[config.mk]
export PLATFORM = asap7
export DESIGN_NAME = uart_tx_drain
export DESIGN_NICKNAME = d
export VERILOG_FILES = /design/src/rtl/uart_tx_drain.sv
export SDC_FILE = /design/constraint.sdc
export NUM_CORES = 1
export LEC_CHECK = 0
export ABC_AREA = 1
export ABC_CLOCK_PERIOD_IN_PS = 363
export BUFFER_PORTS_ARGS = -buffer_cell BUFx2_ASAP7_75t_R
export CAP_MARGIN = 10
export CELL_PAD_IN_SITES_DETAIL_PLACEMENT = 0
export CELL_PAD_IN_SITES_GLOBAL_PLACEMENT = 1
export CORE_MARGIN = 1.5
export CORE_UTILIZATION = 45
export CORNER = TC
export CTS_BUF_LIST = BUFx4_ASAP7_75t_R BUFx8_ASAP7_75t_R
export CTS_CLUSTER_SIZE = 28
export DETAILED_ROUTE_END_ITERATION = 10
export GPL_TIMING_DRIVEN = 0
export PLACE_DENSITY_LB_ADDON = 0.1
export REMOVE_ABC_BUFFERS = 1
export SLEW_MARGIN = 10
export SYNTH_ARGS = -nofsm -noshare
export SYNTH_HDL_FRONTEND = slang
export SYNTH_SLANG_ARGS = --single-unit
[constraint.sdc]
# times in ps, capacitances in fF
create_clock -name clk -period 363 [get_ports clk]
set_input_delay 72.6 -clock clk [delete_from_list [all_inputs] [get_ports clk]]
set_output_delay 72.6 -clock clk [all_outputs]
set_load 1 [all_outputs]
[src/rtl/uart_tx_drain.sv]
// uart_tx_drain: 8N1 UART transmitter popping bytes from an upstream FIFO, LSB first.
// Define UART_TX_PARITY_EN to insert an even-parity bit between the data and stop bits.
module uart_tx_drain #(
    parameter int CLKS_PER_BIT = 104,
    parameter int STOP_BITS    = 1
) (
    input  logic       clk,
    input  logic       rst,
    input  logic       fifo_empty,
    input  logic [7:0] fifo_data,
    output logic       fifo_pop,
    output logic       tx,
    output logic       busy,
    output logic       frame_done
);
    localparam int CW = $clog2(CLKS_PER_BIT);
    localparam logic [CW-1:0] LAST = CW'(CLKS_PER_BIT - 1);
    localparam logic [CW-1:0] PRE = CW'(CLKS_PER_BIT - 2);
    localparam logic [2:0] STOP_LAST = 3'(STOP_BITS - 1);

    typedef enum logic [2:0] {
        IDLE,
        START,
        DATA,
`ifdef UART_TX_PARITY_EN
        PARITY,
`endif
        STOP
    } state_t;

    state_t state;
    logic [CW-1:0] cnt;
    logic [2:0] idx;
    logic [7:0] shift;
    logic empty_q;
`ifdef UART_TX_PARITY_EN
    logic par;
`endif

    assign fifo_pop = (state == IDLE) && !rst && !fifo_empty && !empty_q;
    assign busy = (state != IDLE) || fifo_pop;

    always_ff @(posedge clk) begin
        if (rst) begin
            state      <= IDLE;
            tx         <= 1'b1;
            frame_done <= 1'b0;
            cnt        <= '0;
            idx        <= '0;
            shift      <= '0;
            empty_q    <= 1'b1;
`ifdef UART_TX_PARITY_EN
            par        <= 1'b0;
`endif
        end else begin
            empty_q <= fifo_empty;
            // every state change happens at a bit boundary, so wrapping here also clears on change
            cnt <= (state == IDLE || cnt == LAST) ? '0 : cnt + 1'b1;
            // registered, so raised one cycle ahead of the final stop cycle
            frame_done <= (state == STOP) && (cnt == PRE) && (idx == STOP_LAST);
            case (state)
                IDLE: if (fifo_pop) begin
                    shift <= fifo_data;
                    state <= START;
                    tx    <= 1'b0;
                    idx   <= '0;
`ifdef UART_TX_PARITY_EN
                    par   <= ^fifo_data;
`endif
                end
                START: if (cnt == LAST) begin
                    state <= DATA;
                    tx    <= shift[0];
                end
                DATA: if (cnt == LAST) begin
                    shift <= shift >> 1;
                    if (idx == 3'd7) begin
                        idx <= '0;
`ifdef UART_TX_PARITY_EN
                        state <= PARITY;
                        tx    <= par;
`else
                        state <= STOP;
                        tx    <= 1'b1;
`endif
                    end else begin
                        idx <= idx + 3'd1;
                        tx  <= shift[1];
                    end
                end
`ifdef UART_TX_PARITY_EN
                PARITY: if (cnt == LAST) begin
                    state <= STOP;
                    tx    <= 1'b1;
                end
`endif
                STOP: if (cnt == LAST) begin
                    if (idx == STOP_LAST) begin
                        state <= IDLE;
                        idx   <= '0;
                    end else begin
                        idx <= idx + 3'd1;
                    end
                end
                default: begin
                    state <= IDLE;
                    tx    <= 1'b1;
                end
            endcase
        end
    end
endmodule

# Word level (Yosys, flattened, before mapping)
# Cells that the tools add are included.
# totals
input_bits	11
output_inout_bits	4
elab_cells	63
register_bits	24
# classes
add_sub_neg	2
n_eq_ne	12
bitwise_logic	1
mux	21
n_reduce_logical	20
# ops
operator	count
$mux W3	11
$mux W8	2
$pmux W8 S2	1
$eq A7 B7 Y1 const B	2
$pmux W3 S4	1
$ne A2 B2 Y1 const B	5
$pmux W3 S3	1
$reduce_and A4 Y1	2
$add A7 B1 Y7 const B	1
$eq A3 B2 Y1 const B	2
$logic_not A3 Y1	2
$reduce_and A6 Y1	1
$reduce_bool A3 Y1	2
$logic_and A1 B1 Y1	5
$mux W1	4
$pmux W1 S4	1
$add A3 B1 Y3 const B	1
$eq A3 B1 Y1 const B	1
$eq A3 B3 Y1 const B	1
$logic_not A1 Y1	3
$reduce_and A3 Y1	1
$logic_or A1 B1 Y1	2
$ne A2 B1 Y1 const B	1
$reduce_bool A2 Y1	1
other kinds (2)	2

# Depth between registers and ports, before layout
# Gate-level depths: netlist of the first run.
# logic_depth
depth_word	6
ltp_mapped	8
depth_no_buf	7

# Worst setup path after synthesis of the first run
# OpenSTA, ideal clock, no wires.
# synth_path
path_type	in2reg
start	input port rst
end	register shift[0]
path_stages	7
slack_ps	121.6
path_buffers	1
arrival_ps	219.9
required_ps	341.5
setup_ps	21.5
path_cell_list	BUFx3 > NOR2x2 > AOI21x1 > NOR2x2 > INVx6 > OAI21x1 > AOI21x1
# synth_via
elab_chain_len	6
# synth_rtl
item	line_no	rtl
start: declaration	8	input logic rst,
$logic_not A1 Y1	40	assign fifo_pop = (state == IDLE) && !rst && !fifo_empty && !empty_q;
$logic_and A1 B1 Y1 (3 in series)	40	
$ne A2 B2 Y1 (no line)	-	
$reduce_and A3 Y1 (no line)	-	
end signal: assignment	63	shift <= fifo_data;
end signal: assignment	76	shift <= shift >> 1;
end: declaration	34	logic [7:0] shift;
# Several ways; a longest one is shown, not always the timed one.
# A chain may end at the register's enable or synchronous reset.

# Final worst setup path of the first run
# layout_path
start	register state[1]
end	output port busy
# layout_via
elab_chain_len	5
elab_cells_between_ends	6
classes_between	reduce/logical: 6
# layout_rtl
item	line_no	rtl
start: declaration	31	state_t state;
start signal: assignment	45	state <= IDLE;
start signal: assignment	64	state <= START;
start signal: assignment	72	state <= DATA;
$logic_not A3 Y1	40	
$logic_and A1 B1 Y1 (3 in series)	40	
$logic_or A1 B1 Y1 (*)	41	assign busy = (state != IDLE) || fifo_pop;
end: declaration	13	output logic busy,
# Mark *: on every way between the ends. The rest lies on a longest branch, timed or not.

==> results.cfg, run 1 <==
[drt]
route.antenna.remaining_nets = 0
dr.pass1.iters = 2
drt_iter0_drc = 1
drc = 0
via_per_inst = 5.83
drt-total-wl_um = 334
dr_total_vias = 1365
post_drt_wl_per_cell_um = 1.43

[placement]
placement.io_buffers = 14
place.gp.congestion = 0.499
dp_hpwl_um = 260
placed_area_um2 = 23.5

[clocking]
clock_path_buffers = 2
postCtsSetupBuffers = 0
clk_latency_ps = 54
numCtsBuffers = 3
cts_tree = done
cts.clk_slew.worst_paths_ps = 26
cts_resized = 0
cts_hold_buf = 0
htree_levels = 1
cts_root_buffer = BUFx4
clock-sinks = 23

[synth]
ys_seq_area_frac = 0.308
ys_seq_elements = 23
syn-instance-count = 172
synth_area_leader_cell = DFFHQNx1
netlist_area_um2 = 21.8
synth_area_leaders = DFFHQNx1 (31%), OAI21x1 (13%), AOI21x1 (11%)
yosys_warnings = 1
synth_top_flop_cell = DFFHQNx1
syn_area_per_cell_um2 = 0.126
synth_top_cell_area_share = 0.308
synth_async_sr_flop_share = 0
synth_cell_types = 25

[sta]
hold_ws_ps = 38.7
post-route-period-util = 0.925
slew_headroom = 0.622
finalHoldViolCount = 0
max_freq_mhz = 2980
fin_skew_ps = 2.95
tns_ps = 0
setup-violations-final = 0
worstMarginPinSlew_ps = 121
slew_viol_final = 0
final.min_clock_period_ps = 336
rsz0062_at_grt = no

[hold_path]
hp-class = primary input to flip-flop

[worst_setup_path]
crit_fanout = 8
critical_path_class = flip-flop to output port
critPathRequiredTime_ps = 290
end_kind = output port
arrival_ps = 263
start_kind = flip-flop

[die]
die_w_um = 9.95
start_util = 0.466
die_height_um = 9.95
rows = 25
io-pin-count = 15
die-area_um2 = 99.0
core_um2 = 46.7

[final_layout]
final_nets = 196
finalInstanceArea_um2 = 23.9
mostFrequentLayoutCells = OAI21x1 (24), INVx1 (23), DFFHQNx1 (23)
syn2layout_area_growth_pct = 9.65
num_antenna_cells = 0
layout-drive-gt1-share = 0.207
mostFrequentLayoutCell = OAI21x1

[flow_run]
max_cap_violations = 0

[global_routing]
grt.overflow.total = 0
grt_pass1_wl_um = 572
grt_max_degree = 17
grt.total_usage = 0.0445
grt_pass1_vias = 1292

[pwr]
p_per_area_nw_per_um2 = 11400
p_leak_uw = 0.0181
vdd_drop_max_v = 0.00232

[status]
status = finished, final reports clean
Yosys cell counts (2+ instances only):
cell / count
OAI21x1: 24
DFFHQNx1: 23
INVx1: 23
NAND2x1: 21
AOI21x1: 20
NOR2x1: 14
NAND3x1: 9
AND2x2: 6
AO21x1: 5
NAND2x2: 4
NOR2x2: 4
BUFx3: 3
NOR3x1: 3
INVx2: 2
flip-flops by register name, indices dropped and copies added, names as in the netlist:
register / flops
tx: 1
cnt: 7
shift: 8
empty_q: 1
state: 2
idx: 3
frame_done: 1
where the power goes:
part	leakage (uW)	total, uW	internal, uW	switching, uW
clock	0.000409	40.2	15.8	24.4
sequential	0.00508	114	97.7	16.2
combinational	0.0127	117	38.0	78.7
layout make-up:
| type | count | area, um^2 |
|---|---|---|
| clock buffer | 3 | 0.306 |
| clock inverter | 1 | 0.0583 |
| fill | 253 | 22.8 |
| inverter | 27 | 1.33 |
| multi-input combinational | 116 | 13.0 |
| sequential | 23 | 6.71 |
| tap | 50 | 1.46 |
| timing repair buffer | 14 | 1.02 |
layer usage:
layer | wire length [um] | global-route usage
M7 | 0 | 0
M6 | 0 | 0
M5 | 11 | 0.0187
M4 | 18 | 0.0152
M3 | 156 | 0.0811
M2 | 148 | 0.102
metrics by stage:
stage	cells	total power [uW]	utilization	setup WS (ps)
2_1_floorplan	166	219	-	107
3_3_place_gp	230	233	0.503	58.2
3_5_place_dp	230	235	0.503	56.5
4_1_cts	234	273	0.511	25.9
5_1_grt	234	281	0.511	18.0
6_report	234	271	0.511	27.2
logic make-up (layout without fill, tap and decap cells):
group / Yosys count / count (layout) / share of synthesized area
compound gates: 49 / 49 / 0.256
xor+xnor: 2 / 2 / 0.0147
flops: 23 / 23 / 0.308
simple gates: 65 / 65 / 0.326
buf+inv: 33 / 45 / 0.0952
critical path: stages, from the launching register on:
cell and delay [ps]:
DFFHQNx1 97, NAND2x2 42, AOI21x1 32, INVx1 16, BUFx2 21
worst paths after layout:
check,startpoint,endpoint,slack (ps),cells after the start
worst min register to register,shift[0],shift[0],65,3
worst max-delay path,state[1],busy,27,4
worst min-delay path,fifo_empty,empty_q,39,3
worst max register to register,state[1],shift[5],83,6
Note: power is estimated with default switching activity, not from simulation.
==> run 2: changes to the inputs <==
CORE_MARGIN = 1   (was 1.5)
PLACE_DENSITY = 0.77   (was not set)
PLACE_DENSITY_LB_ADDON = not set   (was 0.1)
==> results.cfg, run 2 (synthesized netlist as in run 1, its figures left out) <==
[placement]
placement.io_buffers = 14
placed_area_um2 = 23.5
dp_hpwl_um = 259
place.gp.congestion = 0.495

[global_routing]
grt_pass1_wl_um = 574
grt.overflow.total = 0
grt.total_usage = 0.0566
grt_max_degree = 17
grt_pass1_vias = 1344

[clocking]
cts_hold_buf = 0
postCtsSetupBuffers = 0
htree_levels = 1
cts_resized = 0
clock-sinks = 23
clock_path_buffers = 2
cts_tree = done
cts_root_buffer = BUFx4
cts.clk_slew.worst_paths_ps = 25
clk_latency_ps = 53
numCtsBuffers = 3

[sta]
fin_skew_ps = 2.62
slew_viol_final = 0
rsz0062_at_grt = no
tns_ps = 0
worstMarginPinSlew_ps = 120
finalHoldViolCount = 0
hold_ws_ps = 39.6
post-route-period-util = 0.920
setup-violations-final = 0
max_freq_mhz = 3000
final.min_clock_period_ps = 334
slew_headroom = 0.624

[die]
die-area_um2 = 80.1
core_um2 = 46.7
io-pin-count = 15
die_height_um = 8.95
rows = 25
start_util = 0.466
die_w_um = 8.95

[pwr]
vdd_drop_max_v = 0.00205
pwr-share-clk = 0.157
switching_share = 0.431
p_leak_uw = 0.0182
switchingPower_uw = 118
p_seq_frac = 0.417
p_int_uw = 156
p_comb_frac = 0.426
p_per_area_nw_per_um2 = 11400

[drt]
route.antenna.remaining_nets = 0
drt-total-wl_um = 325
post_drt_wl_per_cell_um = 1.39
dr.pass1.iters = 2
drt_iter0_drc = 16
dr_total_vias = 1338
via_per_inst = 5.72
drc = 0

[worst_setup_path]
critPathRequiredTime_ps = 290
worstReg2RegStart = state[1]
rr_worst_depth = 6
arrival_ps = 261
end_kind = output port
crit_fanout = 8
worst-r2r-setup-slack_ps = 86
critical_path_class = flip-flop to output port
start_kind = flip-flop
reg2reg_to = shift[5]

[hold_path]
hold_end = empty_q
min_from = fifo_empty
holdPathStages = 3
hp-class = primary input to flip-flop

[final_layout]
layout-drive-gt1-share = 0.207
multiInputGateArea_um2 = 13.0
mostFrequentLayoutCells = OAI21x1 (24), INVx1 (23), DFFHQNx1 (23)
mostFrequentLayoutCell = OAI21x1
final_nets = 196
utilization = 0.512
syn2layout_area_growth_pct = 9.85
fillCellCount = 248
num_antenna_cells = 0
top_regs = shift (8), cnt (7), idx (3)
regArea_um2 = 6.71
regMostFlops = shift
finalInstanceArea_um2 = 23.9
largest_register_ffs = 8

[flow_run]
max_cap_violations = 0

[status]
status = finished, final reports clean
[run 2: cell types whose count changed in the layout (fill, tap and decap cells not counted)]
cell   delta
INVx2     -1
BUFx4     +1
[run 2: critical path, cell delays in order (launching register included)]
cell,delay (ps)
DFFHQNx1,97
NAND2x2,42
AOI21x1,32
INVx1,16
BUFx2,21
[run 2: cell type report]
class                   count  area share
clock buffers               4      0.0171
multi-input cells         116       0.543
well taps                  50      0.0610
repair buffers             14      0.0427
inverters                  27      0.0555
flip-flops and latches     23       0.281
[run 2: worst max-delay path by stage]
stage	end	from	cells after the start
floorplan	shift[0]	state[1]	6
global placement	fifo_pop	rst	5
detailed placement	fifo_pop	rst	5
CTS	busy	state[1]	4
global route	busy	state[1]	4
finish	busy	state[1]	4
[run 2: power by group through the flow]
| stage | combinational, uW | clock [uW] | sequential, uW |
|---|---|---|---|
| floorplan | 103 | 0 | 116 |
| global route | 123 | 45.5 | 115 |
| finish | 116 | 42.9 | 114 |
| detailed placement | 117 | 0 | 118 |
| CTS | 118 | 43.8 | 114 |
| global placement | 116 | 0 | 117 |
[run 2: metal layers]
metal  GRT usage  wire [um]  vias to the layer above
M3         0.108        154                       37
M4        0.0199         20                       10
M6             0          0                        0
M1             -          -                      575
M5        0.0192          9                        0
M2         0.129        140                      716
M7             0          0                        -
[run 2: per-stage QoR]
step / worst slack [ps] / std cells / total power, uW
4_1_cts: 27.8 / 234 / 275
5_1_grt: 19.3 / 234 / 284
6_report: 29.2 / 234 / 273
2_1_floorplan: 107 / 166 / 219
3_5_place_dp: 55.6 / 230 / 235
3_3_place_gp: 57.9 / 230 / 233
==> run 3: changes to the inputs <==
==> constraint.sdc (replaced) <==
# times in ps, capacitances in fF
create_clock -name clk -period 363 [get_ports clk]
set_input_delay 108.9 -clock clk [delete_from_list [all_inputs] [get_ports clk]]
set_output_delay 108.9 -clock clk [all_outputs]
set_load 1 [all_outputs]
==> results.cfg, run 3 (synthesized netlist as in run 1, its figures left out) <==
[status]
status = finished, final reports clean

[pwr]
p_comb_frac = 0.440
p_int_uw = 159
p_leak_uw = 0.0189
total_power_uw = 277
pwr-share-clk = 0.155
vdd_drop_max_v = 0.00219
switchingPower_uw = 118
p_per_area_nw_per_um2 = 11400
p_seq_frac = 0.405
switching_share = 0.427

[drt]
route.antenna.remaining_nets = 0
dr_total_vias = 1340
dr.pass1.iters = 2
drt-total-wl_um = 326
drc = 0
via_per_inst = 5.65
post_drt_wl_per_cell_um = 1.38
drt_iter0_drc = 22

[sta]
slew_viol_final = 0
rsz0062_at_grt = no
finalHoldViolCount = 0
final.min_clock_period_ps = 351
fin_skew_ps = 2.90
setup-violations-final = 0
post-route-period-util = 0.967
worstMarginPinSlew_ps = 119
tns_ps = 0
slew_headroom = 0.628
max_freq_mhz = 2850

[global_routing]
grt_max_degree = 17
grt_pass1_wl_um = 574
grt_pass1_vias = 1347
grt.total_usage = 0.0566
grt.overflow.total = 0

[worst_setup_path]
worst-path-buf-inv = 2
slowest_delay_ps = 29
cpMostUsedCell = NOR2x2
end_kind = output port
critPathRequiredTime_ps = 254
path_cells = BUFx4f -> NOR2x2 -> NAND2x1 -> NOR2x2 -> BUFx2
slowest_stage = BUFx2
worstReg2RegStart = cnt[0]
crit_fanout = 13
crit_family = simple AND/OR/NAND/NOR gates
rr_worst_depth = 6
critical_path_class = primary input to output port
reg2reg_to = shift[1]
worst-r2r-setup-slack_ps = 92
arrival_ps = 242
start_kind = primary input

[flow_run]
max_cap_violations = 0

[clocking]
numCtsBuffers = 3
cts_hold_buf = 0
htree_levels = 1
cts_tree = done
clock-sinks = 23
cts.clk_slew.worst_paths_ps = 25
cts_root_buffer = BUFx4
clock_path_buffers = 2
clk_latency_ps = 54

[final_layout]
finalInstanceArea_um2 = 24.2
largest_register_ffs = 8
regMostFlops = shift
num_antenna_cells = 0
mostFrequentLayoutCells = OAI21x1 (24), INVx1 (23), NAND2x1 (21), DFFHQNx1 (21), AOI21x1 (20)
layout-drive-gt1-share = 0.230
top_regs = shift (8), cnt (7), idx (3)
final_nets = 199
fin_cells = 237
mostFrequentLayoutCell = OAI21x1
syn2layout_area_growth_pct = 11.4

[placement]
dp.cells = 230
placement.io_buffers = 14
dp_hpwl_um = 259
placed_area_um2 = 23.5
place.gp.congestion = 0.495

[die]
start_util = 0.466
io-pin-count = 15
die_height_um = 8.95
die-area_um2 = 80.1
rows = 25
core_um2 = 46.7
die_w_um = 8.95

[hold_path]
holdPathStages = 3
min_from = shift[0]
hold_end = shift[0]
hp-class = flip-flop to flip-flop
## run 3: cell count changes in the layout (fill, tap and decap cells not counted)
cell	before	now
DFFHQNx2	0	2
BUFx4f	0	1
BUFx3	0	3
DFFHQNx1	23	21
BUFx2	14	13
## run 3: layer usage
metal / up-vias / track usage / wire length (um) / part of all wire
M3: 39 / 0.108 / 155 / 0.48
M4: 10 / 0.0199 / 23 / 0.071
M7: - / 0 / 0 / 0
M2: 710 / 0.129 / 138 / 0.42
M1: 581 / - / - / -
M5: 0 / 0.0192 / 8 / 0.025
M6: 0 / 0 / 0 / 0
## run 3: worst max-delay path by stage
stage                        start  slack, ps        to  cells past startpoint
after floorplan           state[1]         84      busy                      3
after global placement         rst        -15  fifo_pop                      5
after detailed placement       rst        -17  fifo_pop                      5
after CTS                      rst          2  fifo_pop                      5
after global routing           rst          4  fifo_pop                      5
final                          rst         12  fifo_pop                      5
## run 3: power groups by stage
stage,Clock [uW],Sequential [uW],Combinational [uW]
finish,42.9,112,122
global route,45.5,113,129
CTS,43.8,114,118
detailed placement,0,118,117
global placement,0,117,116
floorplan,0,116,103
## run 3: area by class of cell
cell class                 instances  area, um^2
timing repair buffer              17        1.33
multi-input combinational        116        13.0
sequential                        23        6.74
inverter                          27        1.33
clock buffer                       4       0.408
tap                               50        1.46
fill                             252        22.4
## run 3: worst reg2reg max path, stage by stage, from the launching register on
cell	delay [ps]
DFFHQNx1	72
NOR2x2	29
NAND2x2	30
OAI21x1	48
INVx2	47
OAI21x1	18
AOI21x1	14
## run 3: repair_timing
item | CTS | global route
pin swaps | 0 | 0
endpoints found under the setup margin | 2 | 2
resized for setup | 2 | 2
cloned | 0 | 0
setup buffers | 0 | 3
## run 3: stage by stage
step | setup slack (ps) | hold WS, ps | utilization
after floorplan | 83.6 | 60.7 | -
after global placement | -14.7 | 64.6 | 0.503
after detailed placement | -17.0 | 64.7 | 0.503
after CTS | 1.67 | 64.8 | 0.513
after global routing | 4.30 | 69.1 | 0.519
final | 11.9 | 64.3 | 0.519
